--- src/rtl/pipe_skid_latch.sv ---
// -----------------------------------------------------------------------------
// pipe_skid_latch
//
// Single-stage valid/ready pipeline register with one skid entry. The main
// register drives out_data. The skid register catches the one extra payload
// that can arrive while downstream is stalled. in_ready is decoded from the
// registered state only, so there is no combinational path from out_ready
// back to in_ready.
//
// Parameters
//   DATA_W      payload width
//   CNT_W       width of each performance counter
//
// Ports
//   CLK         clock; all state updates on the rising edge
//   nRST        asynchronous active-low reset
//   in_valid    upstream offers in_data
//   in_ready    stage can accept (state EMPTY or ONE)
//   in_data     upstream payload
//   flush       synchronous squash of all held payload
//   out_valid   out_data holds a payload (state ONE or FULL)
//   out_ready   downstream accepts out_data
//   out_data    payload to downstream; zero while out_valid is low
//   stall_cnt   saturating count of cycles with out_valid && !out_ready
//   bubble_cnt  saturating count of cycles with !out_valid
//
// Build option
//   PIPE_SKID_LATCH_PERF_EN  when defined, stall_cnt/bubble_cnt are live
//                            saturating counters; otherwise both ports are
//                            tied to zero and no counter flops exist.
// -----------------------------------------------------------------------------
module pipe_skid_latch #(
    parameter int DATA_W = 32,
    parameter int CNT_W  = 16
) (
    input  logic              CLK,
    input  logic              nRST,
    input  logic              in_valid,
    output logic              in_ready,
    input  logic [DATA_W-1:0] in_data,
    input  logic              flush,
    output logic              out_valid,
    input  logic              out_ready,
    output logic [DATA_W-1:0] out_data,
    output logic [CNT_W-1:0]  stall_cnt,
    output logic [CNT_W-1:0]  bubble_cnt
);

    typedef enum logic [1:0] {
        EMPTY = 2'd0,
        ONE   = 2'd1,
        FULL  = 2'd2
    } state_t;

    state_t            state_p0;
    state_t            state_nxt;
    logic [DATA_W-1:0] main_p0;
    logic [DATA_W-1:0] main_nxt;
    logic [DATA_W-1:0] skid_p0;
    logic [DATA_W-1:0] skid_nxt;

    logic vld_p0;
    logic in_fire;
    logic out_fire;

    // Handshake decode: both flags come from the registered state only.
    assign vld_p0    = (state_p0 == ONE) || (state_p0 == FULL);
    assign in_ready  = (state_p0 == EMPTY) || (state_p0 == ONE);
    assign out_valid = vld_p0;

    assign in_fire  = in_valid && in_ready;
    assign out_fire = vld_p0 && out_ready;

    // main is cleared whenever the stage empties, so it can drive out_data
    // directly and still read as zero while out_valid is low.
    assign out_data = main_p0;

    // ---- stage p0: state and storage registers ----
    always_ff @(posedge CLK or negedge nRST) begin
        if (!nRST) begin
            state_p0 <= EMPTY;
            main_p0  <= '0;
            skid_p0  <= '0;
        end else begin
            state_p0 <= state_nxt;
            main_p0  <= main_nxt;
            skid_p0  <= skid_nxt;
        end
    end

    always_comb begin
        state_nxt = state_p0;
        main_nxt  = main_p0;
        skid_nxt  = skid_p0;

        if (flush) begin
            // Flush wins over everything: an accepted input is discarded and
            // an output handshake in this cycle counts as delivered.
            state_nxt = EMPTY;
            main_nxt  = '0;
            skid_nxt  = '0;
        end else begin
            case (state_p0)
                EMPTY: begin
                    if (in_fire) begin
                        state_nxt = ONE;
                        main_nxt  = in_data;
                    end
                end
                ONE: begin
                    if (in_fire && out_fire) begin
                        state_nxt = ONE;
                        main_nxt  = in_data;
                    end else if (in_fire) begin
                        state_nxt = FULL;
                        skid_nxt  = in_data;
                    end else if (out_fire) begin
                        state_nxt = EMPTY;
                        main_nxt  = '0;
                    end
                end
                FULL: begin
                    // in_ready is low here, so only the drain can happen.
                    if (out_fire) begin
                        state_nxt = ONE;
                        main_nxt  = skid_p0;
                        skid_nxt  = '0;
                    end
                end
                default: begin
                    state_nxt = EMPTY;
                    main_nxt  = '0;
                    skid_nxt  = '0;
                end
            endcase
        end
    end

`ifdef PIPE_SKID_LATCH_PERF_EN
    function automatic logic [CNT_W-1:0] sat_inc(input logic [CNT_W-1:0] cnt);
        logic [CNT_W-1:0] one;
        one = {{(CNT_W-1){1'b0}}, 1'b1};
        return (&cnt) ? cnt : cnt + one;
    endfunction

    logic [CNT_W-1:0] stall_p0;
    logic [CNT_W-1:0] bubble_p0;

    // ---- stage p0: performance counters (independent of flush) ----
    always_ff @(posedge CLK or negedge nRST) begin
        if (!nRST) begin
            stall_p0  <= '0;
            bubble_p0 <= '0;
        end else begin
            if (vld_p0 && !out_ready) begin
                stall_p0 <= sat_inc(stall_p0);
            end
            if (!vld_p0) begin
                bubble_p0 <= sat_inc(bubble_p0);
            end
        end
    end

    assign stall_cnt  = stall_p0;
    assign bubble_cnt = bubble_p0;
`else
    assign stall_cnt  = '0;
    assign bubble_cnt = '0;
`endif

endmodule

--- config.mk ---
export PLATFORM = asap7
export DESIGN_NAME = pipe_skid_latch
export DESIGN_NICKNAME = d
export VERILOG_FILES = /design/src/rtl/pipe_skid_latch.sv
export SDC_FILE = /design/constraint.sdc
export NUM_CORES = 1
export LEC_CHECK = 0
export ABC_AREA = 1
export ABC_CLOCK_PERIOD_IN_PS = 620
export BUFFER_PORTS_ARGS = -buffer_cell BUFx2_ASAP7_75t_R
export CAP_MARGIN = 20
export CORE_MARGIN = 1.5
export CORE_UTILIZATION = 60
export CORNER = WC
export DETAILED_ROUTE_END_ITERATION = 8
export GPL_ROUTABILITY_DRIVEN = 1
export PLACE_DENSITY = 0.87
export SETUP_SLACK_MARGIN = 10.0
export SLEW_MARGIN = 20
export SYNTH_ARGS = -nofsm -noshare
export SYNTH_HDL_FRONTEND = slang
export SYNTH_SLANG_ARGS = --single-unit
export TNS_END_PERCENT = 20
--- constraint.sdc ---
# times in ps, capacitances in fF
create_clock -name CLK -period 620 [get_ports CLK]
set_clock_uncertainty 15 [all_clocks]
set_input_delay 62 -clock CLK [delete_from_list [all_inputs] [get_ports CLK]]
set_output_delay 62 -clock CLK [all_outputs]
set_load 5 [all_outputs]
# == Word-level counts from Yosys, hierarchy flattened ==
# Cells that the tools add are included.
# totals
reg_bits,66
in_bits,37
out_inout_bits,66
# op_classes
n_eq_ne,10
mux,17
reduce_logical,9
# ops
op,count
32-bit 2-to-1 mux,8
32-bit case mux with 3 select lines,2
2-bit 2-to-1 mux,6
"3-bit != test, second input constant",4
"4-bit by 3-bit != test with 1-bit output, second input constant",2
4-bit AND reduction,2
2-bit case mux with 3 select lines,1
"5-bit by 4-bit != test with 1-bit output, second input constant",1
1-bit logical AND,3
3-bit AND reduction,1
"2-bit by 1-bit equality test with 1-bit output, second input constant",1
"2-bit equality test, second input constant",1
2-bit logical NOT,1
1-bit logical OR,2
"2-bit != test, second input constant",1

# == Depth between registers and ports, before layout ==
# Gate-level depths: netlist of run 1.
# depth
depth_word,8
depth_mapped,8
depth_no_buf,5

# == Least setup slack after synthesis of run 1 ==
# OpenSTA, ideal clock, no wires.
# synth_timing
path_kind,reg-to-reg
start,register state_p0[1]
end,register main_p0[0] (netlist: out_data[0])
setup_ps,37.6
arrival_ps,424.1
required_time_ps,567.4
path_slack_ps,143.3
path_stages_with_launch,9
path_cell_list,DFFASRHQNx1 -> BUFx6f -> XOR2x2 -> AND2x4 -> BUFx6f -> OR2x6 -> BUFx12f -> BUFx12f -> OAI21x1
# synth_via
elab_chain_len,7
# synth_lines
item,line_no,rtl
"start, declared",55,state_t state_p0;
"start signal, assigned",85,state_p0 <= state_nxt;
2-bit by 1-bit equality test with 1-bit output / 2-bit equality test (equally long branches),67,assign vld_p0 = (state_p0 == ONE) || (state_p0 == FULL);
1-bit logical OR (*),67,
via out_valid,42,"output logic out_valid,"
1-bit logical AND (*),72,assign out_fire = vld_p0 && out_ready;
1-bit logical AND,111,if (in_fire && out_fire) begin
32-bit 2-to-1 mux,111,
32-bit case mux with 3 select lines,103,case (state_p0)
32-bit 2-to-1 mux,96,if (flush) begin
"end signal, assigned",86,main_p0 <= main_nxt;
"end, declared",57,logic [DATA_W-1:0] main_p0;
# Mark *: on every way through the listed nets, which the timed path passes. The rest lies on a longest branch.
# A chain may end at the register's enable or synchronous reset.

# == Final worst setup path of run 1 ==
# layout_timing
start,register state_p0[0]
end,register skid_p0[16]
# layout_via
elab_chain_len,6
# layout_lines
item,line_no,rtl
"2-bit by 1-bit equality test with 1-bit output, or another cell as far along","67, 68, 103",
"1-bit logical OR, on equally long branches","68, 67",
"1-bit logical AND, on equally long branches","71, 72",
1-bit logical AND,111,
3-bit != test (no source line),--,
4-bit AND reduction (no source line),--,
"end signal, assigned",87,skid_p0 <= skid_nxt;
"end, declared",59,logic [DATA_W-1:0] skid_p0;
# Parallel ways exist; a longest one is shown, timed or not.

==> results of run 1 <==
## timing repair
action	CTS	global route
hold endpoints to repair	80	7
gates resized for setup	0	0
hold buffers	34	7
## per-stage QoR
step           cell area, sq um  util [%]
2_1_floorplan             69.23         -
3_3_place_gp              71.53     67.24
3_5_place_dp              71.53     67.24
5_1_grt                   75.92     71.37
6_report                  75.92     71.37
4_1_cts                   75.41     70.89
## worst reg2reg max path: cells and delay by family, from the launching register on
kind            cells  stage delay, ps
compound gates      1              19
simple gates        2             121
flops               1             140
xor+xnor            1              67
buf+inv             1             100
## report_power, final
part           internal (mW)  switching, mW
sequential            0.0772        0.00481
combinational         0.0281         0.0729
clock                 0.0243         0.0365
total                  0.130          0.114
## sequential cells by signal, summed over array words and instances (netlist names)
register / flops
skid_p0: 32
out_data: 32
state_p0: 2
## synthesized netlist by cell type
cell type	instances	area, sq um
NOR3x1	2	0.3208
DFFASRHQNx1	66	25.02
INVx1	98	4.287
NAND2x1	2	0.1750
AND2x4	1	0.1458
AND2x2	2	0.1750
INVx3	1	0.07290
AND4x1	1	0.1021
NAND2x2	1	0.1458
TIEHIx1	1	0.04374
OAI21x1	128	14.93
AO21x1	2	0.1750
BUFx3	4	0.3499
INVx2	1	0.05832
NAND3x1	34	5.453
AOI211x1	1	0.1750
BUFx12f	4	1.050
BUFx6f	3	0.4374
TIELOx1	1	0.04374
NOR2x1	5	0.4374
AND3x1	32	2.799
BUFx2	61	4.447
AOI21x1	33	3.849
OR2x6	1	0.1750
XOR2x2	1	0.1604
## cells by family after synthesis
kind of cell | count (synthesis)
buf+inv | 172
compound gates | 164
simple gates | 81
flops | 66
other cells | 2
xor+xnor | 1
## layer usage
layer / part of all wire (%) / track usage, % / wire [microns] / up-vias
M4: 13 / 2.340 / 173 / 75
M3: 48 / 18.68 / 652 / 350
M2: 34 / 21.49 / 466 / 2534
M1: - / - / - / 1748
M5: 5.1 / 3.358 / 70 / 0
M6: 0 / 0 / 0 / 0
M7: 0 / 0 / 0 / -
## path summary, 6_finish.rpt
| kind | startpoint | end | slack, ps | depth (start not counted) |
|---|---|---|---|---|
| min | nRST | out_data[15] | 5 | 2 |
| max in group asynchronous | nRST | skid_p0[14] | 409 | 3 |
| max | state_p0[0] | skid_p0[16] | 121 | 5 |
| min in group CLK | in_data[5] | skid_p0[5] | 5 | 4 |
| max reg2reg | state_p0[0] | skid_p0[16] | 121 | 5 |
| min reg2reg | skid_p0[31] | skid_p0[31] | 66 | 1 |
## cell type report
type	instances	area, sq um	area share (%)
Timing Repair Buffer	127	9.346	12.31
Clock inverter	4	0.2916	0.3841
Inverter	100	4.432	5.838
Tap cell	76	2.216	2.919
Clock buffer	12	1.108	1.460
Tie cell	98	4.287	5.646
Sequential cell	66	25.02	32.96
Multi-Input combinational cell	246	29.22	38.49
==> key figures, run 1 <==
STA
  • Final setup violation count: 0
  • Max-slew violations: 0
  • Hold Worst Slack: 4.904 ps
  • Slew @ Worst Pin: 231.0 ps
  • Fmax: 2005 MHz
  • RSZ-0062 raised after global routing: no
  • Setup TNS Final: 0 ps
  • Slew margin rel.: 27.82%
  • Final Hold Viols: 0
  • Worst setup margin: 121.2 ps
  • Min Tclk post-route: 498.8 ps
  • Tcrit/Tclk final: 80.46%

Logic synthesis
  • Post-synthesis cell type count: 25
  • Proportion of synthesized chip area in sequential cells: 38.48%
  • Mapped cell area: 65.03 sq um
  • Synthesized instance count: 486
  • Mapped Avg Cell Area: 0.1338 sq um
  • Xor and xnor area share after synthesis: 0.2466%
  • Post-synthesis simple-gate area fraction: 15.27%
  • Synthesized-area fraction occupied by adder cells: 0%
  • Main combinational cell family by area after synthesis: compound AO/OA/AOI/OAI gates
  • Post-synthesis compound-gate area fraction: 29.42%
  • Synth warnings: 1
  • Flops & latches, synth: 66

Routing
  • Via/cell ratio: 6.457
  • ANT nets after route: 0
  • Via count: 4,707
  • # DRC: 0
  • Routed wire per std cell: 1.868 microns
  • Pre-Repair DR Iteration Count: 4
  • Post-Route WL: 1362 microns
  • Iter 0 DRT Violations: 98

Setup path
  • Worst Path Required: 667 ps
  • Crit-path leading delay family: flip-flops
  • Crit end category: flip-flop
  • Worst path cell trace: XOR2x2, NAND2x2, BUFx5, NAND3x1, OAI21x1
  • Crit path buf inv count: 1
  • CP max stage delay: 140 ps
  • Crit path max-delay cell type: DFFASRHQNx1
  • Crit start category: flip-flop
  • CP arrival: 546 ps
  • CP Max Fanout: 19
  • Crit Path Category: flip-flop to flip-flop

Global route
  • Total global-route track usage: 9.379%
  • First-pass GRT wire length: 2201 microns
  • Largest net degree at the start of global routing: 49
  • Global route total overflow: 0
  • Vias in the first global route: 4,431

Layout
  • Fraction of layout cells with a size suffix above 1: 23.28%
  • NumNets Final: 685
  • Commonest non-fill, non-tap cells in the layout: 133 x BUFx2, 128 x OAI21x1, 97 x INVx1
  • Filler cell count: 540
  • Area Growth Syn to Fin: 16.75%
  • Antenna cell count: 0
  • Post-route insts no fill: 729
  • Most common cell after layout, fill and taps aside: BUFx2

Floorplanning
  • IO Count: 103
  • Full die area: 179.8 sq um
  • Number of cell rows: 38
  • Width of the die: 13.41 microns
  • Die Y: 13.41 microns
  • Core ar.: 106.4 sq um
  • Initial cell density of the core: 61.13%

Placed design
  • Routability cong.: 0.5260
  • Cell total after placement: 672
  • Input/output buffers: 70
  • HPWL Detailed: 972.3 microns
  • Dpl ws: 139.0 ps

Clock network
  • Num CTS Buffers: 9
  • H-tree Lvls: 3
  • Max clock buf depth: 2
  • Latest clock arrival within the worst-skew pair: 99 ps
  • Clk sinks: 66
  • CTS tree: done
  • Clock-pin slew on the worst setup and hold paths: 55 ps
  • Post-CTS setup buffers: 0
  • Clock Tree Root: BUFx2

Power
  • Leak: 713.6 nW
  • Power Total: 0.2445 mW
  • Power Density: 3221 nW/um^2
  • Worst VDD drop: 1.686 mV

Flow run
  • Max Cap Viol: 0

Min path
  • HP Class: primary input to async pin

Outcome
  • Status: completed
(Power assumes the default switching activity.)
==> inputs of run 2 (changes only) <==
--- a/config.mk
+++ b/config.mk
@@ -5,16 +5,16 @@
 export SDC_FILE = /design/constraint.sdc
 export NUM_CORES = 1
 export LEC_CHECK = 0
-export ABC_AREA = 1
-export ABC_CLOCK_PERIOD_IN_PS = 620
+export ABC_AREA = 0
+export ABC_CLOCK_PERIOD_IN_PS = 510
 export BUFFER_PORTS_ARGS = -buffer_cell BUFx2_ASAP7_75t_R
 export CAP_MARGIN = 20
 export CORE_MARGIN = 1.5
-export CORE_UTILIZATION = 60
+export CORE_UTILIZATION = 56
 export CORNER = WC
 export DETAILED_ROUTE_END_ITERATION = 8
 export GPL_ROUTABILITY_DRIVEN = 1
-export PLACE_DENSITY = 0.87
+export PLACE_DENSITY = 0.83
 export SETUP_SLACK_MARGIN = 10.0
 export SLEW_MARGIN = 20
 export SYNTH_ARGS = -nofsm -noshare
==> constraint.sdc (replaced) <==
# times in ps, capacitances in fF
create_clock -name CLK -period 510 [get_ports CLK]
set_clock_uncertainty 15 [all_clocks]
set_input_delay 51 -clock CLK [delete_from_list [all_inputs] [get_ports CLK]]
set_output_delay 51 -clock CLK [all_outputs]
set_load 5 [all_outputs]
==> key figures, run 2 <==
Logic synthesis
  • Cell with the most instances after synthesis: INVx1
  • Proportion of synthesized chip area in sequential cells: 42.48% (+4.0 points)
  • Post-synth top area cell: DFFASRHQNx1
  • Synth area leaders: DFFASRHQNx1 42%, AO211x2 13%, BUFx2 11%
  • Flops & latches, synth: 66 (unchanged)
  • Synthesized instance count: 412 (-15%)
  • Synth top area share: 42.48% (+4.0 points)
  • Post-synth ARST share: 100.0% (unchanged)
  • Post-synthesis cell type count: 21 (-16%)
  • Mapped Avg Cell Area: 0.1430 sq um (+6.9%)
  • Commonest cells post-synth: 98 x INVx1, 88 x BUFx2, 66 x DFFASRHQNx1, 33 x AO211x2
  • Synth warnings: 1 (unchanged)
  • Mapped cell area: 58.90 sq um (-9.4%)
  • Synth Flop Type: DFFASRHQNx1

STA
  • Slew @ Worst Pin: 178.8 ps (-52.18 ps)
  • Worst setup margin: 44.04 ps (-77.14 ps)
  • Slew margin rel.: 44.12% (+16 points)
  • Tcrit/Tclk final: 91.37%
  • RSZ-0062 raised after global routing: no
  • Setup TNS Final: 0 ps (unchanged)
  • Final setup violation count: 0 (unchanged)
  • Final Hold Viols: 0 (unchanged)
  • Min Tclk post-route: 466.0 ps
  • Max-slew violations: 0 (unchanged)
  • Fmax: 2146 MHz

Setup path
  • CP Max Fanout: 5 (-14)
  • Crit Path Category: flip-flop to output pin
  • Crit path max-delay cell type: DFFASRHQNx1
  • Reg2reg setup slack: 55 ps (-67 ps)
  • CP max stage delay: 140 ps (about the same)
  • Crit path buf inv count: 2 (+1)
  • Crit Reg-Reg Endpoint: out_data[3]
  • Crit end category: output pin
  • Crit start category: flip-flop
  • Worst path cell trace: BUFx2, XOR2x2, BUFx2
  • CP arrival: 400 ps (-146 ps)
  • Reg-to-Reg Start: state_p0[1]
  • R2R depth: 5 (unchanged)
  • Crit-path leading delay family: flip-flops
  • Worst Path Required: 444 ps (-223 ps)
  • Critical Path Most Common Cell: BUFx2

Layout
  • Fraction of layout cells with a size suffix above 1: 44.39% (+21 points)
  • Antenna cell count: 0 (unchanged)
  • Commonest non-fill, non-tap cells in the layout: 190 x BUFx2, 98 x INVx1, 66 x DFFASRHQNx1, 66 x TIEHIx1, 33 x AO211x2
  • Area Growth Syn to Fin: 23.91%
  • Post-route cell area: 72.99 sq um (-3.9%)
  • Most common cell after layout, fill and taps aside: BUFx2
  • NumNets Final: 647 (-5.5%)

Clock network
  • Clock Tree Root: BUFx2
  • H-tree Lvls: 3 (unchanged)
  • Clock-pin slew on the worst setup and hold paths: 59 ps (+4 ps)
  • Num CTS Buffers: 9 (unchanged)
  • Max clock buf depth: 2 (unchanged)
  • CTS tree: done
  • Latest clock arrival within the worst-skew pair: 100 ps (about the same)
  • Clk sinks: 66 (unchanged)

Placed design
  • DP Area: 64.15 sq um (-10%)
  • Routability cong.: 0.5229 (-0.59%)
  • HPWL Detailed: 867.7 microns (-11%)
  • Dpl ws: 40.03 ps (-98.97 ps)
  • Input/output buffers: 70 (unchanged)

Power
  • Power Density: 3411 nW/um^2 (+5.9%)
  • Worst VDD drop: 1.486 mV (-12%)
  • Leak: 672.6 nW (-5.7%)

Routing
  • Via count: 4,431 (-5.9%)
  • Routed wire per std cell: 1.951 microns (+4.4%)
  • # DRC: 0 (unchanged)
  • ANT nets after route: 0 (unchanged)
  • Post-Route WL: 1344 microns (-1.3%)
  • Via/cell ratio: 6.431 (-0.40%)
  • Pre-Repair DR Iteration Count: 4 (unchanged)
  • Iter 0 DRT Violations: 119 (+21%)

Global route
  • First-pass GRT wire length: 2054 microns (-6.7%)
  • Total global-route track usage: 8.941% (-0.44 points)
  • Global route total overflow: 0 (unchanged)
  • Vias in the first global route: 4,097 (-7.5%)
  • Largest net degree at the start of global routing: 47 (-4.1%)

Flow run
  • Max Cap Viol: 0 (unchanged)

Floorplanning
  • Core ar.: 102.0 sq um (-4.2%)
  • Die Y: 13.26 microns (-1.2%)
  • Number of cell rows: 37 (-2.6%)
  • Initial cell density of the core: 57.77% (-3.4 points)
  • Width of the die: 13.26 microns (-1.2%)
  • IO Count: 103 (unchanged)
  • Full die area: 175.7 sq um (-2.3%)

Min path
  • Hold path start: in_data[21]
  • Hold Path Stages: 5
  • HP Class: primary input to flip-flop
  • Worst hold endpoint: out_data[21]

Outcome
  • Status: completed
==> run 2: cell count changes in the layout (fill, tap and decap cells not counted), moves of 29 or more <==
cell,delta
AND3x1,-32
AO211x2,+33
AO32x1,+32
AOI21x1,-29
BUFx2,+57
NAND3x1,-34
OA22x2,+32
OAI21x1,-96
==> run 2: cell families after synthesis <==
family                 Yosys count  share of synthesized area, %
AO/OA/AOI/OAI                  137                         35.05
XOR/XNOR                         1                        0.2723
buffers and inverters          194                         20.17
flip-flops                      66                         42.48
other                            2                        0.1485
AND/OR/NAND/NOR                 12                         1.881
==> run 2: metal layers <==
layer | track usage [%] | up-vias | wire (microns)
M1 | - | 1611 | -
M2 | 19.38 | 2338 | 448
M3 | 17.93 | 418 | 657
M4 | 3.522 | 64 | 182
M5 | 2.978 | 0 | 55
M6 | 0 | 0 | 0
M7 | 0 | - | 0
==> run 2: cell type report <==
cell class,count,area [sq um]
Timing Repair Buffer,186,13.75
Tie cell,98,4.287
Tap cell,74,2.158
Multi-Input combinational cell,150,21.91
Fill cell,464,28.97
Inverter,99,4.389
Clock buffer,11,1.035
Sequential cell,66,25.02
Clock inverter,5,0.4374
==> run 2: power by group <==
| group | internal (mW) | total, mW | switching, mW | leakage, nW |
|---|---|---|---|---|
| sequential | 0.0844 | 0.0902 | 0.00571 | 129 |
| clock | 0.0296 | 0.0762 | 0.0466 | 23.1 |
| combinational | 0.0309 | 0.0826 | 0.0511 | 521 |
| total | 0.145 | 0.249 | 0.103 | 673 |
==> run 2: through the flow <==
stage,power (mW),std cells,hold slack (ps),utilization (%)
after floorplan,0.1510,508,7.752,-
after global placement,0.1621,573,77.54,62.92
after detailed placement,0.1632,573,78.20,62.92
after CTS,0.2447,661,0.9045,69.58
after global routing,0.2569,689,0.5064,71.59
final,0.2490,689,6.734,71.59
==> run 2: worst max-delay path by stage <==
| stage | start | to | cells past startpoint |
|---|---|---|---|
| 4_1_cts | state_p0[1] | out_data[23] | 5 |
| 6_report | state_p0[0] | out_valid | 3 |
| 2_1_floorplan | state_p0[1] | skid_p0[0] | 6 |
| 3_5_place_dp | state_p0[1] | out_data[26] | 5 |
| 5_1_grt | state_p0[0] | out_valid | 3 |
| 3_3_place_gp | state_p0[1] | out_data[26] | 5 |
==> run 2: worst reg2reg max path: stages (launching register included) <==
cell and delay [ps]:
DFFASRHQNx1 130, INVx1 56, AO211x2 70, AOI21x1 26
BUFx2 80, OAI21x1 43
==> run 2: repair_timing <==
| action | 4_1_cts | 5_1_grt |
|---|---|---|
| hold buffers | 72 | 22 |
| setup buffers | 0 | 6 |
| endpoints found under the hold margin | 116 | 22 |
| endpoints found under the setup margin | 0 | 13 |
==> inputs of run 3 (changes only) <==
--- a/config.mk
+++ b/config.mk
@@ -9,12 +9,14 @@
 export ABC_CLOCK_PERIOD_IN_PS = 510
 export BUFFER_PORTS_ARGS = -buffer_cell BUFx2_ASAP7_75t_R
 export CAP_MARGIN = 20
-export CORE_MARGIN = 1.5
-export CORE_UTILIZATION = 56
+export CELL_PAD_IN_SITES_DETAIL_PLACEMENT = 2
+export CELL_PAD_IN_SITES_GLOBAL_PLACEMENT = 2
+export CORE_UTILIZATION = 36
 export CORNER = WC
 export DETAILED_ROUTE_END_ITERATION = 8
 export GPL_ROUTABILITY_DRIVEN = 1
-export PLACE_DENSITY = 0.83
+export PLACE_DENSITY_LB_ADDON = 0.1
+export RECOVER_POWER = 100
 export SETUP_SLACK_MARGIN = 10.0
 export SLEW_MARGIN = 20
 export SYNTH_ARGS = -nofsm -noshare
==> key figures, run 3 (synthesis results as in run 2) <==
Routing
  • Iter 0 DRT Violations: 97 (-18%)
  • ANT nets after route: 0 (unchanged)
  • Via/cell ratio: 6.311 (-1.9%)
  • Pre-Repair DR Iteration Count: 4 (unchanged)
  • Post-Route WL: 1440 microns (+7.1%)
  • Routed wire per std cell: 2.185 microns (+12%)
  • Via count: 4,159 (-6.1%)
  • # DRC: 0 (unchanged)

Global route
  • First-pass GRT wire length: 2187 microns (+6.5%)
  • M3 usage: 16.55% (-1.4 points)
  • M4 Track Usage GR: 2.381% (-1.1 points)
  • Gr busiest metal: M2
  • Global route total overflow: 0 (unchanged)
  • Grt M2 use: 17.89% (-1.5 points)
  • Largest net degree at the start of global routing: 33 (-30%)
  • Total global-route track usage: 8.183% (-0.76 points)
  • Vias in the first global route: 4,228 (+3.2%)

STA
  • Fmax: 2189 MHz (+2.0%)
  • Min Tclk post-route: 456.8 ps (-9.161 ps)
  • Max-slew violations: 0 (unchanged)
  • Slew @ Worst Pin: 228.8 ps (+49.98 ps)
  • RSZ-0062 raised after global routing: no
  • Final Hold Viols: 0 (unchanged)
  • Setup TNS Final: 0 ps (unchanged)
  • Final setup violation count: 0 (unchanged)
  • Tcrit/Tclk final: 89.57% (-1.8 points)
  • Slew margin rel.: 28.50% (-16 points)

Clock network
  • Latest clock arrival within the worst-skew pair: 92 ps (-8 ps)
  • Post-CTS setup buffers: 0 (unchanged)
  • Num CTS Buffers: 9 (unchanged)
  • Clock Tree Root: BUFx4
  • H-tree Lvls: 3 (unchanged)
  • Post_cts resized: 0
  • Clock-pin slew on the worst setup and hold paths: 33 ps (-26 ps)
  • CTS tree: done
  • Max clock buf depth: 2 (unchanged)
  • Cts-stage hold buffer count: 43 (-40%)
  • Clk sinks: 66 (unchanged)

Layout
  • Antenna cell count: 0 (unchanged)
  • NumNets Final: 597 (-7.7%)
  • Post-route insts no fill: 659 (-4.4%)
  • Most common cell after layout, fill and taps aside: BUFx2
  • Commonest non-fill, non-tap cells in the layout: 135 x BUFx2, 98 x INVx1, 66 x DFFASRHQNx1, 66 x TIEHIx1, 33 x AO211x2
  • Filler cell count: 1,031 (+120%)
  • Area Growth Syn to Fin: 19.31%
  • Fraction of layout cells with a size suffix above 1: 39.47% (-4.9 points)

Setup path
  • CP arrival: 502 ps (+103 ps)
  • Crit end category: flip-flop
  • Crit start category: flip-flop
  • Worst path cell trace: INVx1, AO21x1, AOI21x1, BUFx2, AO32x1
  • CP Max Fanout: 32 (+27)
  • R2R depth: 5 (unchanged)
  • Reg2reg setup slack: 53 ps (about the same)
  • Crit Reg-Reg Endpoint: skid_p0[31]
  • Crit path max-delay cell type: DFFASRHQNx1
  • CP max stage delay: 116 ps (-24 ps)
  • Crit Path Category: flip-flop to flip-flop
  • Worst Path Required: 556 ps (+112 ps)
  • Reg-to-Reg Start: state_p0[1]

Floorplanning
  • Die Y: 14.79 microns (+12%)
  • Core ar.: 161.7 sq um (+59%)
  • Initial cell density of the core: 36.42% (-21 points)
  • Number of cell rows: 47 (+27%)
  • Width of the die: 14.79 microns (+12%)
  • Full die area: 218.8 sq um (+25%)
  • IO Count: 103 (unchanged)

Placed design
  • Routability cong.: 0.5189 (-0.76%)
  • Cell total after placement: 589 (+2.8%)
  • Input/output buffers: 70 (unchanged)
  • HPWL Detailed: 900.9 microns (+3.8%)

Power
  • Worst VDD drop: 0.8798 mV (-41%)
  • Power Total: 0.2641 mW (+6.1%)
  • Power Density: 3757 nW/um^2 (+10%)
  • Leak: 633.4 nW (-5.8%)

Min path
  • HP Class: primary input to flip-flop
  • Hold Path Stages: 3 (-2)
  • Hold path start: in_data[26]
  • Worst hold endpoint: skid_p0[26]

Flow run
  • Max Cap Viol: 0 (unchanged)

Outcome
  • Status: completed
[run 3: power breakdown]
| group | switching [mW] | internal [mW] |
|---|---|---|
| Sequential | 0.00566 | 0.0848 |
| Combinational | 0.0497 | 0.0265 |
| Clock | 0.0433 | 0.0535 |
| Total | 0.0986 | 0.165 |
[run 3: worst max path at each step]
| stage | start | end | cells past startpoint |
|---|---|---|---|
| 3_3_place_gp | state_p0[0] | out_data[2] | 5 |
| 6_report | state_p0[1] | skid_p0[31] | 5 |
| 4_1_cts | state_p0[0] | out_data[29] | 5 |
| 2_1_floorplan | state_p0[1] | skid_p0[0] | 6 |
| 3_5_place_dp | state_p0[0] | out_data[8] | 5 |
| 5_1_grt | state_p0[1] | skid_p0[31] | 5 |
[run 3: routing by layer]
| layer | wire length (microns) | up-vias |
|---|---|---|
| M5 | 63 | 0 |
| M2 | 569 | 2364 |
| M3 | 700 | 212 |
| M6 | 0 | 0 |
| M1 | - | 1511 |
| M4 | 107 | 72 |
| M7 | 0 | - |
[run 3: cell type report]
class	count	area [sq um]	share of cell area, %
Sequential cell	66	25.02	35.60
Tie cell	98	4.287	6.100
Clock buffer	16	1.925	2.739
Inverter	99	4.389	6.245
Tap cell	94	2.741	3.900
Multi-Input combinational cell	150	21.91	31.18
Timing Repair Buffer	136	10.00	14.23
[run 3: critical path: cells and delay by family (launching register included)]
family	cells	cell delay, ps
flops	1	116
buf+inv	2	153
compound gates	3	136
[run 3: through the flow]
stage	instance area (sq um)	setup slack, ps	util (%)	hold slack (ps)
finish	70.28	53.20	43.45	5.421
CTS	69.58	62.20	43.02	0.1155
global route	70.28	37.09	43.45	0.1621
detailed placement	64.52	64.56	39.89	78.25
global placement	64.52	73.09	39.89	77.64
floorplan	63.10	83.48	-	7.752
